$ cat src/rtl/proc_pkg.sv
// Shared constants and types for the proc_control multi-cycle control unit.
// Holds the opcode map, bus select codes, instruction field positions and FSM states.
package proc_pkg;

  localparam int NUM_REGS = 8;
  localparam int SEL_W    = 4;
  localparam int IR_W     = 9;

  // Instruction layout: opcode [8:6], X [5:3], Y [2:0]
  localparam int OP_HI = 8;
  localparam int OP_LO = 6;
  localparam int X_HI  = 5;
  localparam int X_LO  = 3;
  localparam int Y_HI  = 2;
  localparam int Y_LO  = 0;

  localparam logic [2:0] OP_MV  = 3'b000;
  localparam logic [2:0] OP_MVI = 3'b001;
  localparam logic [2:0] OP_ADD = 3'b010;
  localparam logic [2:0] OP_SUB = 3'b011;

  localparam logic [SEL_W-1:0] SEL_DIN = 4'h8;
  localparam logic [SEL_W-1:0] SEL_G   = 4'h9;

  typedef enum logic [1:0] {
    T0 = 2'd0,
    T1 = 2'd1,
    T2 = 2'd2,
    T3 = 2'd3
  } state_t;

endpackage

$ cat src/rtl/proc_control_if.sv
// Control-unit port bundle: run/instruction in, datapath control and trace out.
// The master side is the control unit; the slave side is the datapath/environment.
interface proc_control_if #(
  parameter int NUM_REGS = 8,
  parameter int SEL_W    = 4,
  parameter int IR_W     = 9
);
  // Handshake: run is a request seen only while idle (T0); the unit answers with a
  // single-cycle done pulse when that instruction retires, and busy covers T1-T3.
  logic                run;
  logic [IR_W-1:0]     instr_in;
  logic [SEL_W-1:0]    sel;
  logic [NUM_REGS-1:0] r_in;
  logic                a_in;
  logic                g_in;
  logic                add_sub;
  logic                done;
  logic                illegal;
  logic                busy;
  logic [IR_W-1:0]     ir;
  logic [1:0]          state;

  modport master (
    input  run, instr_in,
    output sel, r_in, a_in, g_in, add_sub, done, illegal, busy, ir, state
  );

  modport slave (
    output run, instr_in,
    input  sel, r_in, a_in, g_in, add_sub, done, illegal, busy, ir, state
  );
endinterface

$ cat src/rtl/proc_control_dec3to8.sv
// 3-to-8 one-hot decoder with enable, turning the X field into a register load enable.
module dec3to8 (
  input  logic [2:0] idx,
  input  logic       en,
  output logic [7:0] onehot
);
  always_comb begin
    onehot = 8'h00;
    if (en) onehot[idx] = 1'b1;
  end
endmodule

$ cat src/rtl/proc_control.sv
// Multi-cycle control unit: fetches a 9-bit instruction and sequences bus select,
// register/accumulator/G enables and add/sub over T1-T3; outputs decode (state, ir).
module proc_control
  import proc_pkg::*;
(
  input  logic           clk,
  input  logic           rst,
  proc_control_if.master bus
);

  state_t          state_q, state_d;
  logic [IR_W-1:0] ir_q;
  logic [2:0]      op_f, x_f, y_f;
  logic            dec_en;
  logic [7:0]      dec_onehot;

  assign op_f = ir_q[OP_HI:OP_LO];
  assign x_f  = ir_q[X_HI:X_LO];
  assign y_f  = ir_q[Y_HI:Y_LO];

  always_ff @(posedge clk or posedge rst) begin
    if (rst) begin
      state_q <= T0;
      ir_q    <= '0;
    end else begin
      state_q <= state_d;
      if (state_q == T0 && bus.run) ir_q <= bus.instr_in;
    end
  end

  always_comb begin
    state_d     = state_q;
    bus.sel     = '0;
    dec_en      = 1'b0;
    bus.a_in    = 1'b0;
    bus.g_in    = 1'b0;
    bus.add_sub = 1'b0;
    bus.done    = 1'b0;
    bus.illegal = 1'b0;
    bus.busy    = 1'b0;
    case (state_q)
      T0: begin
        if (bus.run) state_d = T1;
      end
      T1: begin
        bus.busy = 1'b1;
        case (op_f)
          OP_MV: begin
            bus.sel  = SEL_W'(y_f);
            dec_en   = 1'b1;
            bus.done = 1'b1;
            state_d  = T0;
          end
          OP_MVI: begin
            bus.sel  = SEL_DIN;
            dec_en   = 1'b1;
            bus.done = 1'b1;
            state_d  = T0;
          end
          OP_ADD, OP_SUB: begin
            bus.sel  = SEL_W'(x_f);
            bus.a_in = 1'b1;
            state_d  = T2;
          end
          default: begin
            bus.done    = 1'b1;
            bus.illegal = 1'b1;
            state_d     = T0;
          end
        endcase
      end
      T2: begin
        bus.busy    = 1'b1;
        bus.sel     = SEL_W'(y_f);
        bus.g_in    = 1'b1;
        bus.add_sub = ir_q[OP_LO];
        state_d     = T3;
      end
      T3: begin
        bus.busy = 1'b1;
        bus.sel  = SEL_G;
        dec_en   = 1'b1;
        bus.done = 1'b1;
        state_d  = T0;
      end
      default: state_d = T0;
    endcase
  end

  dec3to8 u_dec (
    .idx    (x_f),
    .en     (dec_en),
    .onehot (dec_onehot)
  );

  assign bus.r_in  = dec_onehot;
  assign bus.ir    = ir_q;
  assign bus.state = state_q;

endmodule

$ cat src/flat_wrapper.sv
// flat-port wrapper written by rule: the top's interface ports become plain ports
module proc_control_flat import proc_pkg::*;
  (clk, rst, bus_run, bus_instr_in, bus_sel, bus_r_in, bus_a_in, bus_g_in, bus_add_sub, bus_done, bus_illegal, bus_busy, bus_ir, bus_state);
  proc_control_if #(.NUM_REGS(8), .SEL_W(4), .IR_W(9)) bus_i ();
  input  logic clk;
  input  logic rst;
  input wire logic [$bits(bus_i.run)-1:0] bus_run;
  input wire logic [$bits(bus_i.instr_in)-1:0] bus_instr_in;
  output wire logic [$bits(bus_i.sel)-1:0] bus_sel;
  output wire logic [$bits(bus_i.r_in)-1:0] bus_r_in;
  output wire logic [$bits(bus_i.a_in)-1:0] bus_a_in;
  output wire logic [$bits(bus_i.g_in)-1:0] bus_g_in;
  output wire logic [$bits(bus_i.add_sub)-1:0] bus_add_sub;
  output wire logic [$bits(bus_i.done)-1:0] bus_done;
  output wire logic [$bits(bus_i.illegal)-1:0] bus_illegal;
  output wire logic [$bits(bus_i.busy)-1:0] bus_busy;
  output wire logic [$bits(bus_i.ir)-1:0] bus_ir;
  output wire logic [$bits(bus_i.state)-1:0] bus_state;
  assign bus_i.run = bus_run;
  assign bus_i.instr_in = bus_instr_in;
  assign bus_sel = bus_i.sel;
  assign bus_r_in = bus_i.r_in;
  assign bus_a_in = bus_i.a_in;
  assign bus_g_in = bus_i.g_in;
  assign bus_add_sub = bus_i.add_sub;
  assign bus_done = bus_i.done;
  assign bus_illegal = bus_i.illegal;
  assign bus_busy = bus_i.busy;
  assign bus_ir = bus_i.ir;
  assign bus_state = bus_i.state;
  proc_control u_core (.clk(clk), .rst(rst), .bus(bus_i));
endmodule
$ cat config.mk
export PLATFORM = asap7
export DESIGN_NAME = proc_control_flat
export DESIGN_NICKNAME = d
export VERILOG_FILES = /design/src/rtl/proc_pkg.sv /design/src/rtl/proc_control_if.sv /design/src/rtl/proc_control_dec3to8.sv /design/src/rtl/proc_control.sv /design/src/flat_wrapper.sv
export SDC_FILE = /design/constraint.sdc
export NUM_CORES = 1
export LEC_CHECK = 0
export BUFFER_PORTS_ARGS = -buffer_cell BUFx2_ASAP7_75t_R
export CAP_MARGIN = 20
export CORE_UTILIZATION = 47
export CORNER = WC
export CTS_CLUSTER_SIZE = 12
export DETAILED_ROUTE_END_ITERATION = 10
export PLACE_DENSITY = 0.85
export SYNTH_ARGS = -nofsm -noshare
export SYNTH_HDL_FRONTEND = slang
export SYNTH_SLANG_ARGS = --single-unit
export TNS_END_PERCENT = 100
$ cat constraint.sdc
# times in ps, capacitances in fF
create_clock -name clk -period 410 [get_ports clk]
set_clock_uncertainty 15 [all_clocks]
set_input_delay 61.5 -clock clk [delete_from_list [all_inputs] [get_ports clk]]
set_output_delay 61.5 -clock clk [all_outputs]
set_load 1 [all_outputs]
==> results.sh, run 1 <==
export IMPL_synth_seq_area_share=0.364
export IMPL_coreArea_um2=22.3
export IMPL_synth_cell_types=23
export IMPL_wirelength_um=268
export IMPL_final_net_count=161
export IMPL_cts_root_buf="BUFx2"
export IMPL_die_height_um=6.93
export IMPL_worst_path_max_fanout=5
export IMPL_tightest_slew_ps=142
export IMPL_crit_path_max_incr_delay_ps=114
export IMPL_max_slew_margin_rel=0.555
export IMPL_grt_pass1_wl_um=422
export IMPL_syn_area_per_cell_um2=0.136
export IMPL_max_clock_path_buffers=2
export IMPL_firstDrtPassIters=1
export IMPL_wire_per_inst_um=1.47
export IMPL_crit_buf_inv=2
export IMPL_path_class="flop to output pin"
export IMPL_top_usage_layer="M3"
export IMPL_hold_viol_final=0
export IMPL_dp_slack_ps=23.6
export IMPL_m3_wirelength_um=133
export IMPL_stdcell_area_um2=16.9
export IMPL_finalSetupViolCount=11
export IMPL_cp_slowest_cell="DFFASRHQNx1"
export IMPL_clock_latency_ps=59
export IMPL_end_kind="output pin"
export IMPL_synth_top_cell_by_area="DFFASRHQNx1"
export IMPL_grt_pass1_vias=919
export IMPL_path_cells="BUFx3 > NAND3x2 > OR4x1 > NAND2x2 > BUFx3"
export IMPL_clk_pin_slew_worst_paths_ps=33
export IMPL_crit_arrival_ps=358
export IMPL_startpoint="u_core.bus.ir[7]"
export IMPL_grt_use_total=0.0685
export IMPL_synth_area_um2=11.4
export IMPL_grt_use_m2=0.130
export IMPL_initial_core_util=0.513
export IMPL_vias=1010
export IMPL_ir_drop_uv=5070
export IMPL_cts_buffers=3
export IMPL_fp_dieW_um=6.93
export IMPL_cap_viol_max_count=0
export IMPL_ys_top_cells_by_area="DFFASRHQNx1 (36%), OA21x2 (11%), NAND2x1 (9.2%)"
export IMPL_start_kind="flop"
export IMPL_dieArea_um2=48.1
export IMPL_placed_area_um2=15.1
export IMPL_power_density_nw_per_um2=13700
export IMPL_crit_cells=5
export IMPL_hpwl_um=198
export IMPL_period_share=1.06
export IMPL_fin_crit_ps=434
export IMPL_drive_gt1_frac=0.568
export IMPL_rsz0062_at_grt="yes"
export IMPL_grt_overflow=0
export IMPL_synthToLayoutAreaGrowth_pct=47.6
export IMPL_setup_ws_ps=-24.4
export IMPL_endpoint="bus_sel[2]"
export IMPL_yosys_warnings=1
export IMPL_io_buffers=40
export IMPL_core_rowCount=17
export IMPL_r2r_worst_path_cells=5
export IMPL_critPathTopFamily="flip-flops"
export IMPL_drc=0
export IMPL_r2r_end="u_core.bus.ir[4]"
export IMPL_num_antenna_cells=0
export IMPL_grt_max_degree=19
export IMPL_hold_buffers=0
export IMPL_wl_m2_um=94
export IMPL_cts_tree="built"
export IMPL_timing_rr_start="u_core.bus.state[1]"
export IMPL_max_freq_mhz=2300
export IMPL_place_congestion=0.491
export IMPL_worst_path_most_repeated_cell="BUFx3"
export IMPL_vias_per_cell=5.55
export IMPL_reg2reg_slack_ps=12
export IMPL_drtAntennaViolNets=0
export IMPL_finish_utilization=0.758
export IMPL_wl_m4_um=28
export IMPL_drt_iter0_markers=0
export IMPL_m3_usage=0.140
export IMPL_fill_cells=131
export IMPL_violations="setup timing"
export IMPL_leakage_nw=186
export IMPL_cts_num_sinks=11
export IMPL_ys_seq_elements=11
export IMPL_hp_class="input port to asynchronous set/reset pin"
export IMPL_cp_data_required_time_ps=334
export IMPL_status="finished, violations left"
export IMPL_synth_top_cell_area_share=0.364
export IMPL_num_io_pins=41
export IMPL_grt_util_m4=0.0386
export IMPL_finalPower_mw=0.232
export IMPL_slew_violations=0
export IMPL_whs_ps=15.9
export IMPL_htree_levels=1
export IMPL_netlist_instances=84
-- layout make-up --
type / count / area [µm²] / share of cell area
Multi-Input combinational cell: 54 / 5.85 / 0.346
Inverter: 12 / 0.642 / 0.0380
Sequential cell: 11 / 4.17 / 0.247
Tie cell: 11 / 0.481 / 0.0285
Timing Repair Buffer: 56 / 4.48 / 0.265
Clock buffer: 4 / 0.292 / 0.0173
Tap cell: 34 / 0.991 / 0.0587
-- worst min path at each step --
| stage | startpoint | endpoint | slack (ps) | depth (start not counted) |
|---|---|---|---|---|
| final | rst | u_core.bus.ir[6] | 16 | 2 |
| after floorplan | rst | u_core.bus.ir[0] | 54 | 1 |
| after global placement | bus_instr_in[3] | u_core.bus.ir[3] | 87 | 2 |
| after global routing | bus_instr_in[3] | u_core.bus.ir[3] | 13 | 2 |
| after detailed placement | bus_instr_in[5] | u_core.bus.ir[5] | 87 | 2 |
| after CTS | bus_instr_in[8] | u_core.bus.ir[8] | 16 | 2 |
-- power breakdown --
group          switching [mW]  internal (mW)
clock network         0.00817        0.00768
registers              0.0202         0.0443
logic                  0.0672         0.0838
-- state kept, by name, summed over array words and instances (netlist names) --
register,count
u_core.bus.ir,9
u_core.bus.state,2
-- cells in the final DEF (no fill, tap or decap), types with 2 or more instances in the layout --
cell / n
BUFx2: 41
BUFx3: 17
NAND2x1: 12
OA21x2: 12
DFFASRHQNx1: 11
TIEHIx1: 11
INVx1: 10
AND3x1: 8
NOR2x1: 3
AND2x2: 3
NAND3x2: 2
AOI211x1: 2
OR4x1: 2
OA33x2: 2
NAND2x2: 2
OR3x1: 2
BUFx6f: 2
-- cell families (layout without fill, tap and decap cells) --
logic type | Yosys count | count (layout) | synth area share
other cells | 1 | 11 | 0.00382
simple gates | 36 | 36 | 0.318
compound gates | 18 | 18 | 0.181
buf+inv | 18 | 72 | 0.132
flops | 11 | 11 | 0.364
-- routing by layer --
metal	vias up	part of all wire
M7	-	0
M6	0	0
M5	0	0.041
M4	16	0.10
M3	74	0.50
M2	530	0.35
M1	390	-
-- stage by stage --
step                      setup TNS, ps  cells
after floorplan                       0     94
after global placement                0    165
after detailed placement              0    165
after CTS                          -108    181
after global routing               -312    182
final                              -154    182
-- synthesized netlist by cell type --
cell / count
INVx2: 1
BUFx3: 2
OA21x2: 12
DFFASRHQNx1: 11
AND2x2: 3
NAND2x1: 12
AOI21x1: 1
OR3x1: 2
BUFx6f: 3
OA33x2: 2
NOR2x1: 3
AO21x1: 1
AOI211x1: 2
INVx1: 10
AND3x1: 8
INVx8: 1
NAND3x1: 2
OR4x1: 2
NAND3x2: 1
BUFx12f: 1
OR2x2: 1
NAND2x2: 2
TIEHIx1: 1
-- worst register-to-register path, stage by stage, from the launching register on --
cell	delay, ps
DFFASRHQNx1	118
BUFx3	49
BUFx6f	28
BUFx2	33
NAND3x2	64
OA21x2	63
-- timing repair --
item,4_1_cts,5_1_grt
setup endpoints to repair,12,13
resized for setup,16,4
setup buffers,12,1
pin swaps,14,1
Power figures use the tool's default switching activity.
==> inputs of run 2 (changes only) <==
Settings changed: CORE_ASPECT_RATIO from default to 1.2, CORE_UTILIZATION 47 to 42, PLACE_DENSITY 0.85 to 0.81, SYNTH_HIERARCHICAL from default to 1, SYNTH_MINIMUM_KEEP_SIZE from default to 0.
Clock period 410 ps to 355 ps, I/O delays scaled along.
==> results.sh, run 2 <==
export IMPL_status="finished, violations left"
export IMPL_violations="setup timing"
export IMPL_num_antenna_cells=0
export IMPL_synth_common_cells="OA21x2 (13), DFFASRHQNx1 (11), NAND2x1 (10)"
export IMPL_crit_arrival_ps=339
export IMPL_wirelength_um=249
export IMPL_synth_area_um2=10.9
export IMPL_ir_drop_uv=5470
export IMPL_num_io_pins=41
export IMPL_layout_commonest_cell="BUFx2"
export IMPL_reg2reg_slack_ps=-24
export IMPL_drive_gt1_frac=0.662
export IMPL_rsz0062_at_grt="yes"
export IMPL_wire_per_inst_um=1.32
export IMPL_cp_data_required_time_ps=287
export IMPL_largest_reg_flops=9
export IMPL_max_freq_mhz=2460
export IMPL_cap_viol_max_count=0
export IMPL_period_share=1.15
export IMPL_vias_per_cell=5.25
export IMPL_grt_pass1_wl_um=411
export IMPL_grt_overflow=0
export IMPL_synth_top_cell_area_share=0.382
export IMPL_ys_seq_elements=11
export IMPL_start_kind="flop"
export IMPL_worst_path_max_fanout=7
export IMPL_cts_tree="built"
export IMPL_hpwl_um=203
export IMPL_synth_seq_area_share=0.382
export IMPL_clock_latency_ps=57
export IMPL_end_kind="output pin"
export IMPL_firstDrtPassIters=2
export IMPL_ys_async_sr_fraction=1.00
export IMPL_synth_cell_types=23
export IMPL_setup_ws_ps=-52.0
export IMPL_endpoint="bus_r_in[3]"
export IMPL_r2r_worst_path_cells=7
export IMPL_finalPower_mw=0.230
export IMPL_leakage_nw=218
export IMPL_path_class="flop to output pin"
export IMPL_power_density_nw_per_um2=13400
export IMPL_dieArea_um2=50.5
export IMPL_ys_top_cells_by_area="DFFASRHQNx1 (38%), OA21x2 (12%), NAND2x1 (8.0%)"
export IMPL_netlist_instances=80
export IMPL_final_cell_mix="BUFx2 (36), BUFx3 (19), OA21x2 (14)"
export IMPL_die_height_um=7.59
export IMPL_finalSetupViolCount=26
export IMPL_drc=0
export IMPL_vias=987
export IMPL_grt_use_total=0.0624
export IMPL_yosys_warnings=34
export IMPL_hold_buffers=0
export IMPL_drtAntennaViolNets=0
export IMPL_io_buffers=40
export IMPL_cts_buffers=3
export IMPL_setup_tns_ps=-871
export IMPL_htree_levels=1
export IMPL_clk_pin_slew_worst_paths_ps=31
export IMPL_cts_root_buf="BUFx2"
export IMPL_drt_iter0_markers=21
export IMPL_coreArea_um2=24.8
export IMPL_tightest_slew_ps=135
export IMPL_synthToLayoutAreaGrowth_pct=57.3
export IMPL_core_rowCount=20
export IMPL_r2r_end="u_core/bus.ir[1]"
export IMPL_timing_rr_start="u_core/bus.state[0]"
export IMPL_initial_core_util=0.441
export IMPL_grt_pass1_vias=960
export IMPL_fin_crit_ps=407
export IMPL_grt_max_degree=12
export IMPL_place_congestion=0.496
export IMPL_max_clock_path_buffers=2
export IMPL_hold_viol_final=0
export IMPL_max_slew_margin_rel=0.579
export IMPL_final_net_count=161
export IMPL_startpoint="u_core/bus.state[0]"
export IMPL_slew_violations=0
export IMPL_synth_ff_type="DFFASRHQNx1"
export IMPL_syn_area_per_cell_um2=0.137
export IMPL_fp_dieW_um=6.65
export IMPL_synth_most_common_cell="OA21x2"
export IMPL_synth_top_cell_by_area="DFFASRHQNx1"
export IMPL_cts_num_sinks=11
export IMPL_dp_slack_ps=-2.36
export IMPL_hp_class="input port to asynchronous set/reset pin"
[run 2: through the flow]
step / utilization / instance area, µm² / cells / hold WS [ps]
5_1_grt: 0.693 / 17.2 / 188 / 10.2
3_5_place_dp: 0.628 / 15.6 / 175 / 78.8
6_report: 0.693 / 17.2 / 188 / 8.47
4_1_cts: 0.671 / 16.6 / 184 / 10.6
3_3_place_gp: 0.628 / 15.6 / 175 / 78.4
2_1_floorplan: - / 11.4 / 90 / 45.9
[run 2: report_power, final]
group | internal, mW | switching (mW)
Sequential | 0.0489 | 0.0102
Combinational | 0.0834 | 0.0702
Clock | 0.00886 | 0.00858
[run 2: final cells by class]
cell class              instances  area [µm²]
well taps                      40        1.17
repair buffers                 57        4.87
flip-flops and latches         11        4.17
fillers                       133        7.61
clock buffers                   4       0.292
inverters                      15       0.889
tie cells                      11       0.481
multi-input cells              50        5.31
[run 2: critical path: stages, from the launching register on]
cell	delay [ps]
DFFASRHQNx1	102
BUFx6f	43
INVx11	12
OA21x2	41
AND4x2	54
BUFx3	28
[run 2: worst min-delay path by stage]
stage / from / end / slack [ps] / depth (start not counted)
floorplan: rst / u_core/bus.ir[0] / 46 / 1
global placement: bus_instr_in[5] / u_core/bus.ir[5] / 78 / 2
detailed placement: bus_instr_in[2] / u_core/bus.ir[2] / 79 / 2
CTS: rst / u_core/bus.ir[0] / 11 / 2
global route: bus_instr_in[2] / u_core/bus.ir[2] / 10 / 2
finish: rst / u_core/bus.ir[6] / 8 / 2
[run 2: per-layer routing]
metal,global-route usage,routed length [µm],vias to the layer above
M7,0,0,-
M2,0.110,77,508
M3,0.137,129,58
M1,-,-,393
M6,0,0,0
M5,0.0340,21,0
M4,0.0223,21,28
[run 2: timing repair]
item                                    in CTS  in global routing
setup buffers                                4                  4
endpoints found under the hold margin        0                  0
gates resized for setup                     15                  8
pin swaps                                   10                  3
endpoints found under the setup margin      25                 17
cloned                                       1                  0
[run 2: kinds of logic (layout without fill, tap and decap cells)]
family,count (synthesis),after routing,synth area share
DFF,11,11,0.382
buffers and inverters,19,76,0.143
AOI/OAI and AO/OA,17,18,0.171
other,1,11,0.00401
and+or+nand+nor,32,32,0.300
